File: src/rtl/alu_driver_if.sv
// rtl/alu_driver_if.sv - command, ALU and response bundle of the ALU driver
//
// Groups the three handshake/bus groups of alu_driver:
//   cmd_* : command in     (cmd_valid/cmd_ready handshake, op, operands, chain)
//   alu_* : ALU bus        (operands/op out, result and flags in)
//   rsp_* : response out   (rsp_valid/rsp_ready handshake, result, flags)
// modport master : requester side (issues commands, models the ALU, takes responses)
// modport slave  : the driver itself
interface alu_driver_if #(
    parameter int WIDTH = 12
);
    logic             cmd_valid;
    logic             cmd_ready;
    logic [2:0]       cmd_op;
    logic [WIDTH-1:0] cmd_a;
    logic [WIDTH-1:0] cmd_b;
    logic             cmd_chain;

    logic [WIDTH-1:0] alu_a;
    logic [WIDTH-1:0] alu_b;
    logic [2:0]       alu_op;
    logic [WIDTH-1:0] alu_z;
    logic             alu_cout;
    logic             alu_sign;
    logic             alu_ov;

    logic             rsp_valid;
    logic             rsp_ready;
    logic [WIDTH-1:0] rsp_z;
    logic [2:0]       rsp_flags;

    modport master (
        output cmd_valid, cmd_op, cmd_a, cmd_b, cmd_chain,
        output alu_z, alu_cout, alu_sign, alu_ov,
        output rsp_ready,
        input  cmd_ready, alu_a, alu_b, alu_op,
        input  rsp_valid, rsp_z, rsp_flags
    );

    modport slave (
        input  cmd_valid, cmd_op, cmd_a, cmd_b, cmd_chain,
        input  alu_z, alu_cout, alu_sign, alu_ov,
        input  rsp_ready,
        output cmd_ready, alu_a, alu_b, alu_op,
        output rsp_valid, rsp_z, rsp_flags
    );
endinterface

File: src/rtl/alu_driver.sv
// rtl/alu_driver.sv - sequences one command at a time through an external ALU
//
// Accepts a command in IDLE, drives the operands/op onto the ALU bus, lets the
// ALU settle, captures result and {cout, sign, ov} and presents them as a
// response held until the consumer takes it.
//
// Parameters:
//   WIDTH  : operand/result width
//   SETTLE : cycles (1..15) the settle counter runs before the result is captured
// Ports:
//   clk    : clock, rising edge
//   rst_n  : asynchronous active-low reset
//   bus    : alu_driver_if.slave (cmd_*, alu_*, rsp_* groups)
// Optional feature macro: ALU_DRV_CHAIN_EN
//   defined   : chain register holds the last captured result; cmd_chain=1 at
//               acceptance drives alu_a from it instead of cmd_a
//   undefined : no chain register, cmd_chain is ignored
module alu_driver #(
    parameter int WIDTH  = 12,
    parameter int SETTLE = 1
) (
    input  logic         clk,
    input  logic         rst_n,
    alu_driver_if.slave  bus
);
    typedef enum logic [1:0] {
        IDLE  = 2'd0,
        ISSUE = 2'd1,
        RESP  = 2'd2
    } state_t;

    localparam logic [3:0] SETTLE_LOAD = 4'(SETTLE - 1);

    state_t           state;
    logic [3:0]       cnt;
    // First ISSUE cycle: operands have only just been registered onto the bus,
    // so the settle count starts one cycle later.
    logic             launch;
    logic             cmd_ready_q;
    logic             rsp_valid_q;
    logic [WIDTH-1:0] rsp_z_q;
    logic [2:0]       rsp_flags_q;
    logic [WIDTH-1:0] alu_a_q;
    logic [WIDTH-1:0] alu_b_q;
    logic [2:0]       alu_op_q;
    logic [WIDTH-1:0] next_a;

`ifdef ALU_DRV_CHAIN_EN
    logic [WIDTH-1:0] chain_q;
    assign next_a = bus.cmd_chain ? chain_q : bus.cmd_a;
`else
    logic unused_chain;
    assign unused_chain = bus.cmd_chain;
    assign next_a       = bus.cmd_a;
`endif

    always_ff @(posedge clk or negedge rst_n) begin
        if (!rst_n) begin
            state       <= IDLE;
            cnt         <= 4'd0;
            launch      <= 1'b0;
            cmd_ready_q <= 1'b1;
            rsp_valid_q <= 1'b0;
            rsp_z_q     <= '0;
            rsp_flags_q <= 3'b000;
            alu_a_q     <= '0;
            alu_b_q     <= '0;
            alu_op_q    <= 3'd0;
`ifdef ALU_DRV_CHAIN_EN
            chain_q     <= '0;
`endif
        end else begin
            case (state)
                IDLE: begin
                    // cmd_ready_q is 1 exactly in IDLE
                    if (bus.cmd_valid && cmd_ready_q) begin
                        alu_a_q     <= next_a;
                        alu_b_q     <= bus.cmd_b;
                        alu_op_q    <= bus.cmd_op;
                        cnt         <= SETTLE_LOAD;
                        launch      <= 1'b1;
                        cmd_ready_q <= 1'b0;
                        state       <= ISSUE;
                    end
                end
                ISSUE: begin
                    if (launch) begin
                        launch <= 1'b0;
                    end else if (cnt == 4'd0) begin
                        rsp_z_q     <= bus.alu_z;
                        rsp_flags_q <= {bus.alu_cout, bus.alu_sign, bus.alu_ov};
                        rsp_valid_q <= 1'b1;
                        state       <= RESP;
`ifdef ALU_DRV_CHAIN_EN
                        chain_q     <= bus.alu_z;
`endif
                    end else begin
                        cnt <= cnt - 4'd1;
                    end
                end
                RESP: begin
                    // No same-cycle accept: cmd_ready rises with the return to IDLE
                    if (bus.rsp_ready) begin
                        rsp_valid_q <= 1'b0;
                        cmd_ready_q <= 1'b1;
                        state       <= IDLE;
                    end
                end
                default: begin
                    state       <= IDLE;
                    cmd_ready_q <= 1'b1;
                    rsp_valid_q <= 1'b0;
                end
            endcase
        end
    end

    assign bus.cmd_ready = cmd_ready_q;
    assign bus.rsp_valid = rsp_valid_q;
    assign bus.rsp_z     = rsp_z_q;
    assign bus.rsp_flags = rsp_flags_q;
    assign bus.alu_a     = alu_a_q;
    assign bus.alu_b     = alu_b_q;
    assign bus.alu_op    = alu_op_q;
endmodule

File: src/flat_wrapper.sv
// flat-port wrapper written by rule: the top's interface ports become plain ports
module alu_driver_flat 
#(
    parameter int WIDTH  = 12,
    parameter int SETTLE = 1
)
  (clk, rst_n, bus_cmd_valid, bus_cmd_op, bus_cmd_a, bus_cmd_b, bus_cmd_chain, bus_alu_z, bus_alu_cout, bus_alu_sign, bus_alu_ov, bus_rsp_ready, bus_cmd_ready, bus_alu_a, bus_alu_b, bus_alu_op, bus_rsp_valid, bus_rsp_z, bus_rsp_flags);
  alu_driver_if #(.WIDTH(WIDTH)) bus_i ();
  input  logic clk;
  input  logic rst_n;
  input wire logic [$bits(bus_i.cmd_valid)-1:0] bus_cmd_valid;
  input wire logic [$bits(bus_i.cmd_op)-1:0] bus_cmd_op;
  input wire logic [$bits(bus_i.cmd_a)-1:0] bus_cmd_a;
  input wire logic [$bits(bus_i.cmd_b)-1:0] bus_cmd_b;
  input wire logic [$bits(bus_i.cmd_chain)-1:0] bus_cmd_chain;
  input wire logic [$bits(bus_i.alu_z)-1:0] bus_alu_z;
  input wire logic [$bits(bus_i.alu_cout)-1:0] bus_alu_cout;
  input wire logic [$bits(bus_i.alu_sign)-1:0] bus_alu_sign;
  input wire logic [$bits(bus_i.alu_ov)-1:0] bus_alu_ov;
  input wire logic [$bits(bus_i.rsp_ready)-1:0] bus_rsp_ready;
  output wire logic [$bits(bus_i.cmd_ready)-1:0] bus_cmd_ready;
  output wire logic [$bits(bus_i.alu_a)-1:0] bus_alu_a;
  output wire logic [$bits(bus_i.alu_b)-1:0] bus_alu_b;
  output wire logic [$bits(bus_i.alu_op)-1:0] bus_alu_op;
  output wire logic [$bits(bus_i.rsp_valid)-1:0] bus_rsp_valid;
  output wire logic [$bits(bus_i.rsp_z)-1:0] bus_rsp_z;
  output wire logic [$bits(bus_i.rsp_flags)-1:0] bus_rsp_flags;
  assign bus_i.cmd_valid = bus_cmd_valid;
  assign bus_i.cmd_op = bus_cmd_op;
  assign bus_i.cmd_a = bus_cmd_a;
  assign bus_i.cmd_b = bus_cmd_b;
  assign bus_i.cmd_chain = bus_cmd_chain;
  assign bus_i.alu_z = bus_alu_z;
  assign bus_i.alu_cout = bus_alu_cout;
  assign bus_i.alu_sign = bus_alu_sign;
  assign bus_i.alu_ov = bus_alu_ov;
  assign bus_i.rsp_ready = bus_rsp_ready;
  assign bus_cmd_ready = bus_i.cmd_ready;
  assign bus_alu_a = bus_i.alu_a;
  assign bus_alu_b = bus_i.alu_b;
  assign bus_alu_op = bus_i.alu_op;
  assign bus_rsp_valid = bus_i.rsp_valid;
  assign bus_rsp_z = bus_i.rsp_z;
  assign bus_rsp_flags = bus_i.rsp_flags;
  alu_driver #(.WIDTH(WIDTH), .SETTLE(SETTLE)) u_core (.clk(clk), .rst_n(rst_n), .bus(bus_i));
endmodule
File: config.mk
export PLATFORM = ihp-sg13g2
export DESIGN_NAME = alu_driver_flat
export DESIGN_NICKNAME = d
export VERILOG_FILES = /design/src/rtl/alu_driver_if.sv /design/src/rtl/alu_driver.sv /design/src/flat_wrapper.sv
export SDC_FILE = /design/constraint.sdc
export NUM_CORES = 1
export LEC_CHECK = 0
export BUFFER_PORTS_ARGS = -buffer_cell sg13g2_buf_1
export CORE_AREA = 25 25 103 144
export CTS_CLUSTER_SIZE = 7
export DETAILED_ROUTE_END_ITERATION = 10
export DIE_AREA = 0 0 128 169
export MAX_ROUTING_LAYER = Metal4
export PLACE_DENSITY_LB_ADDON = 0.15
export SETUP_SLACK_MARGIN = 0.02
export SYNTH_ARGS = -nofsm -noshare
export SYNTH_HDL_FRONTEND = slang
export SYNTH_SLANG_ARGS = --single-unit
File: constraint.sdc
create_clock -name clk -period 1.2 [get_ports clk]
set_input_delay 0.12 -clock clk [delete_from_list [all_inputs] [get_ports clk]]
set_output_delay 0.12 -clock clk [all_outputs]
set_load 0.005 [all_outputs]
==> results.md, run 1 <==
* Fin. Hold Viols at 0
* Combinational family with the most area after synthesis: multiplexers
* Final HPWL DP at 6490 µm
* Final setup viols at 0
* Complex-gate fraction of the synthesized area at 0.0302
* CP Capture Type: flop
* Core Area at 9060 µm²
* Number of CTS-inserted buffers at 9
* Clock network power share at 0.125
* Cell Pwr Density at 1130 nW/µm²
* Final wirelength at 7780 µm
* Area Growth Syn to Fin at 24.9%
* Hold path start: bus_cmd_b[9]
* Worst Path Required at 1.32 ns
* Pint at 4.20 mW
* Final Core Density at 0.505
* Max-fanout violation count at 0
* CTS HTree Levels at 3
* Xor and xnor area share after synthesis at 0
* N_diodes at 0
* Sink Count at 51
* Top cells by instance count after synthesis: dfrbpq_1, mux2_1, mux2_2, o21ai_1, inv_1
* Avg WL per Cell at 31.6 µm
* YS warnings at 1
* Final nets at 290
* Top-area cell type share of the netlist area at 0.682
* Status: complete, no violations
* Die Span Y at 169 µm
* Post-CTS Setup Inserts at 0
* Hold WS at 0.0764 ns
* Slew Viols, Final at 0
* Critical path type: flop to flop
* Clock root cell: buf_4
* Critical Path AT at 1.20 ns
* Sw Share at 0.189
* GRT Total Usage at 0.0691
* CP Launch Type: flop
* Comb pwr share at 0.194
* CTS tree: done
* Number of antenna violations at the first check in global routing at 0
* Sequential share of power at 0.682
* Max_cap viols at 0
* Non-filler cells, final at 246
* Worst hold path class: input port to flop
* Crit share post-route at 0.903
* F_max at 923 MHz
* Post-Synthesis Cells at 133
* Simple-gate share of the synthesized area at 0.0530
* Post-route minimum period at 1.08 ns
* IO Pins at 91
* Clock latency on the worst-skew pair at 0.23 ns
* Largest net degree at the start of global routing at 9
* Drt drc at 0
* Dpl cells at 232
* Actual slew at the worst max-slew pin at 0.231 ns
* Avg Inst Size Synth at 27.5 µm²
* Final WS setup at 0.117 ns
* Final Instance Area at 4580 µm²
* Fraction of layout cells with a size suffix above 1 at 0.114
* Worst VDD drop at 8300 µV
* Crit Path Max Fanout at 7
* CP Launch Point: u_core.cnt[0]$_DFFE_PN0P_
* Starting density of the core at 0.405
* Final GP Congestion at 0.699
* Setup TNS at 0 ns
* Reg2reg setup slack at 0.12 ns
* Pre-CTS setup slack at 0.101 ns
* Yosys cell types at 24
* Worst Clk Skew at 0.00405 ns
* Mux cell area share after synthesis at 0.211
* Number of global-route vias before repair at 1509
* Clock Tree Buf Depth at 2
* Leak pwr at 307 nW
* DRT iter0 DRCs at 58
* Routed vias at 1350
* Tap Count at 0
* Pwr Total at 5.18 mW
* Total gr overflow at 0
* Input/output buffers at 89
* Area contributors post-synth: dfrbpq_1, mux2_1, mux2_2
* Global-route wire length before repair at 11400 µm
* Relative slew slack at 0.908
* Placed Instance Area at 4410 µm²
* Routed Antenna Nets at 0
* Clock slew at reported path FFs at 0.05 ns
* Synth Net Count at 180
* Synth area leader: dfrbpq_1
* WHS Path Cells at 2
* NetSw at 0.976 mW
* Seq/Total Area, Yosys at 0.682
* Reg2reg start: u_core.cnt[0]$_DFFE_PN0P_
* Top-count cell post-synth: dfrbpq_1
* Fill cells at 504
* Std-Cell Rows at 31
* RSZ-0062 raised after global routing: no
* Chip width at 128 µm
* Post-synth top flop: dfrbpq_1
* Die area at 21600 µm²
* Cell Area, Synth at 3660 µm²
* Vias per cell at 5.49
* Number of synthesized register bits at 51
* Worst R2R Path Depth at 5
* Drt pass-1 iters at 4
## worst paths after layout
path,end
max,u_core.bus.rsp_z[1]$_DFFE_PN0P_
min,u_core.bus.alu_b[9]$_DFFE_PN0P_
max reg2reg,u_core.bus.rsp_z[1]$_DFFE_PN0P_
min reg2reg,u_core.cnt[3]$_DFFE_PN0P_
max in group asynchronous,u_core.bus.rsp_flags[1]$_DFFE_PN0P_
min in group asynchronous,u_core.bus.rsp_z[4]$_DFFE_PN0P_
## layer usage
metal | global-route usage | vias up | share of wire | wire [µm]
Metal5 | - | - | 0 | 0
Metal4 | 0 | 0 | 0.00064 | 5
Metal3 | 0.0734 | 2 | 0.41 | 3220
Metal2 | 0.133 | 617 | 0.59 | 4550
Metal1 | - | 731 | - | -
## area by class of cell
class	instances	area [µm²]	share of cell area
timing repair buffer	104	813	0.178
sequential	51	2500	0.546
clock buffer	9	131	0.0285
inverter	5	27.2	0.00595
multi-input combinational	72	1080	0.236
clock inverter	5	27.2	0.00595
## timing repair
| action | in CTS | in global routing |
|---|---|---|
| setup endpoints to repair | 0 | 12 |
| hold buffers | 0 | 0 |
| resized for setup | 0 | 2 |
## layout by cell type, fill, tap and decap left out, types with 2 or more instances in the layout
cell type	synthesis	final
a21o_1	2	2
a22oi_1	2	2
buf_1	1	97
buf_2	3	2
buf_4	0	12
buf_8	1	2
dfrbpq_1	51	51
inv_1	5	10
mux2_1	35	35
mux2_2	7	7
nand2_1	2	2
nand2b_1	3	3
nor2b_1	3	3
o21ai_1	7	7
## sequential cells by signal, summed over array words and instances (netlist names)
| signal | cells |
|---|---|
| u_core.bus.alu_a | 12 |
| u_core.bus.alu_b | 12 |
| u_core.bus.rsp_z | 12 |
| u_core.cnt | 4 |
| u_core.bus.alu_op | 3 |
| u_core.bus.rsp_flags | 3 |
| u_core.state | 2 |
| u_core.bus.cmd_ready | 1 |
| u_core.bus.rsp_valid | 1 |
| u_core.launch | 1 |
## kinds of logic after synthesis
family                 count (synthesis)
and+or+nand+nor                       19
buffers and inverters                 10
muxes                                 42
AOI/OAI and AO/OA                     11
DFF                                   51
## worst max-delay path, stage by stage (launching register included)
cell      delay, ns
dfrbpq_1       0.23
nor3_2         0.15
nand2b_1       0.12
nor2_2         0.13
buf_4          0.16
mux2_2         0.18
## power by group through the flow
stage          Combinational (mW)  Clock (mW)  Sequential, mW
5_1_grt                      1.12       0.725            3.59
2_1_floorplan               0.433           0            3.55
4_1_cts                      1.05       0.669            3.54
3_5_place_dp                 1.05           0            3.56
3_3_place_gp                 1.02           0            3.54
6_report                     1.00       0.645            3.53
No activity file was read; power rests on OpenSTA's default activity.
==> run 2: changes to the inputs <==
- PLACE_DENSITY_LB_ADDON: 0.15 -> 0.1
==> run 2 against run 1 <==
Wire length is 2.4% lower. Global-route usage is 0.11 points higher. Critical path depth is 1 lower. Critical path type unchanged. Worst hold slack worse by 0.0088 ns.
==> results.md, run 2 (synthesis gave the netlist of run 1 again) <==
* Worst VDD drop at 8830 µV (+6.3%)
* Drt pass-1 iters at 4 (unchanged)
* Area Growth Syn to Fin at 25.0% (about the same)
* Worst reg2reg path endpoint: u_core.bus.alu_a[0]$_DFFE_PN0P_
* Hold path start: bus_cmd_b[10]
* Die area at 21600 µm² (unchanged)
* Cell Pwr Density at 1130 nW/µm² (-0.25%)
* Input/output buffers at 89 (unchanged)
* CP Capture Type: flop
* Final GP Congestion at 0.696 (-0.43%)
* Final Core Density at 0.506 (about the same)
* F_max at 929 MHz (+0.59%)
* Crit share post-route at 0.897 (-0.00528)
* Most frequent cells in the layout: buf_1, dfrbpq_1, mux2_1, inv_1, buf_4
* Die Span Y at 169 µm (unchanged)
* Largest net degree at the start of global routing at 9 (unchanged)
* Actual slew at the worst max-slew pin at 0.232 ns (+0.000909 ns)
* Post-route minimum period at 1.08 ns (-0.00633 ns)
* Avg WL per Cell at 30.4 µm (-4.0%)
* Final nets at 294 (+1.4%)
* Crit Path Max Fanout at 8 (+1)
* Number of CTS-inserted buffers at 9 (unchanged)
* Status: complete, no violations
* Sink Count at 51 (unchanged)
* Worst R2R Path Depth at 4 (-1)
* Number of antenna violations at the first check in global routing at 0 (unchanged)
* Worst hold path class: input port to flop
* Relative slew slack at 0.908 (about the same)
* CP Launch Type: flop
* Max-fanout violation count at 0 (unchanged)
* Critical path type: flop to flop
* IO Pins at 91 (unchanged)
* Most common cell after layout, fill and taps aside: buf_1
* Setup TNS at 0 ns (unchanged)
* Fin. Hold Viols at 0 (unchanged)
* Final setup viols at 0 (unchanged)
* Tap Count at 0 (unchanged)
* Final HPWL DP at 6340 µm (-2.3%)
* Drt drc at 0 (unchanged)
* Total gr overflow at 0 (unchanged)
* Final wirelength at 7590 µm (-2.4%)
* N_diodes at 0 (unchanged)
* Clock slew at reported path FFs at 0.05 ns (about the same)
* Routed vias at 1338 (-0.89%)
* Chip width at 128 µm (unchanged)
* CTS HTree Levels at 3 (unchanged)
* Clock root cell: buf_4
* Std-Cell Rows at 31 (unchanged)
* Fraction of layout cells with a size suffix above 1 at 0.108 (-0.00582)
* CTS tree: done
* Worst Path Required at 1.31 ns (about the same)
* Starting density of the core at 0.405 (unchanged)
* Reg2reg setup slack at 0.12 ns (about the same)
* Clock latency on the worst-skew pair at 0.24 ns (about the same)
* Vias per cell at 5.35 (-2.5%)
* RSZ-0062 raised after global routing: no
* Leak pwr at 305 nW (-0.63%)
* Clock Tree Buf Depth at 2 (unchanged)
* Critical Path AT at 1.19 ns (about the same)
* WHS Path Cells at 2 (unchanged)
* Core Area at 9060 µm² (unchanged)
* Worst Clk Skew at 0.00524 ns (+0.00119 ns)
* Routed Antenna Nets at 0 (unchanged)
* Hold Path Sink: u_core.bus.alu_b[10]$_DFFE_PN0P_
* Reg2reg start: u_core.state[1]$_DFFE_PN0P_
* DRT iter0 DRCs at 69 (+19%)
* Global-route wire length before repair at 11500 µm (+0.82%)
* Max_cap viols at 0 (unchanged)
* Number of global-route vias before repair at 1603 (+6.2%)
* GRT Total Usage at 0.0702 (+0.00111)
* Slew Viols, Final at 0 (unchanged)
-- run 2: per-layer routing --
layer / routed length (µm) / GRT usage / vias to the layer above
Metal1: - / - / 738
Metal2: 4170 / 0.131 / 594
Metal3: 3390 / 0.0776 / 6
Metal4: 24 / 0 / 0
Metal5: 0 / - / -
-- run 2: area by class of cell --
class	count	area, µm²
repair buffers	108	815
multi-input cells	72	1080
fillers	517	4480
flip-flops and latches	51	2500
clock buffers	9	131
inverters	5	27.2
clock inverters	5	27.2
-- run 2: worst max-delay path, cell delays in order (launching register included) --
cell	delay, ns
dfrbpq_1	0.21
nand2b_1	0.12
or3_2	0.24
buf_1	0.20
mux2_1	0.18
-- run 2: timing repair --
item                       4_1_cts  5_1_grt
setup buffers                    0        1
hold buffers                     0        0
setup endpoints to repair        0        5
resized for setup                0        1
-- run 2: how the worst max path moves through the flow --
stage	cells past startpoint	to	start	slack, ns
2_1_floorplan	5	u_core.bus.rsp_flags[0]$_DFFE_PN0P_	u_core.state[0]$_DFFE_PN0P_	0.12
3_3_place_gp	5	u_core.bus.rsp_z[8]$_DFFE_PN0P_	u_core.cnt[0]$_DFFE_PN0P_	0.14
3_5_place_dp	5	u_core.bus.rsp_z[5]$_DFFE_PN0P_	u_core.cnt[0]$_DFFE_PN0P_	0.1
4_1_cts	5	u_core.bus.rsp_z[5]$_DFFE_PN0P_	u_core.cnt[0]$_DFFE_PN0P_	0.09
5_1_grt	4	u_core.bus.alu_b[4]$_DFFE_PN0P_	u_core.state[1]$_DFFE_PN0P_	0.02
6_report	4	u_core.bus.alu_a[0]$_DFFE_PN0P_	u_core.state[1]$_DFFE_PN0P_	0.12
-- run 2: report_power, final --
group / internal, mW / switching (mW) / total [mW]
clock network: 0.289 / 0.359 / 0.648
registers: 3.30 / 0.219 / 3.52
logic: 0.605 / 0.390 / 0.996
total: 4.20 / 0.968 / 5.17
-- run 2: metrics by stage --
step	cell area (µm²)	power [mW]	cells	hold WS [ns]	setup slack [ns]
floorplan	3660	3.98	133	0.217	0.120
global route	4580	5.45	250	0.0420	0.0227
global placement	4410	4.56	235	0.295	0.141
CTS	4570	5.25	249	0.0565	0.0862
finish	4580	5.17	250	0.0676	0.123
detailed placement	4410	4.60	235	0.300	0.0967
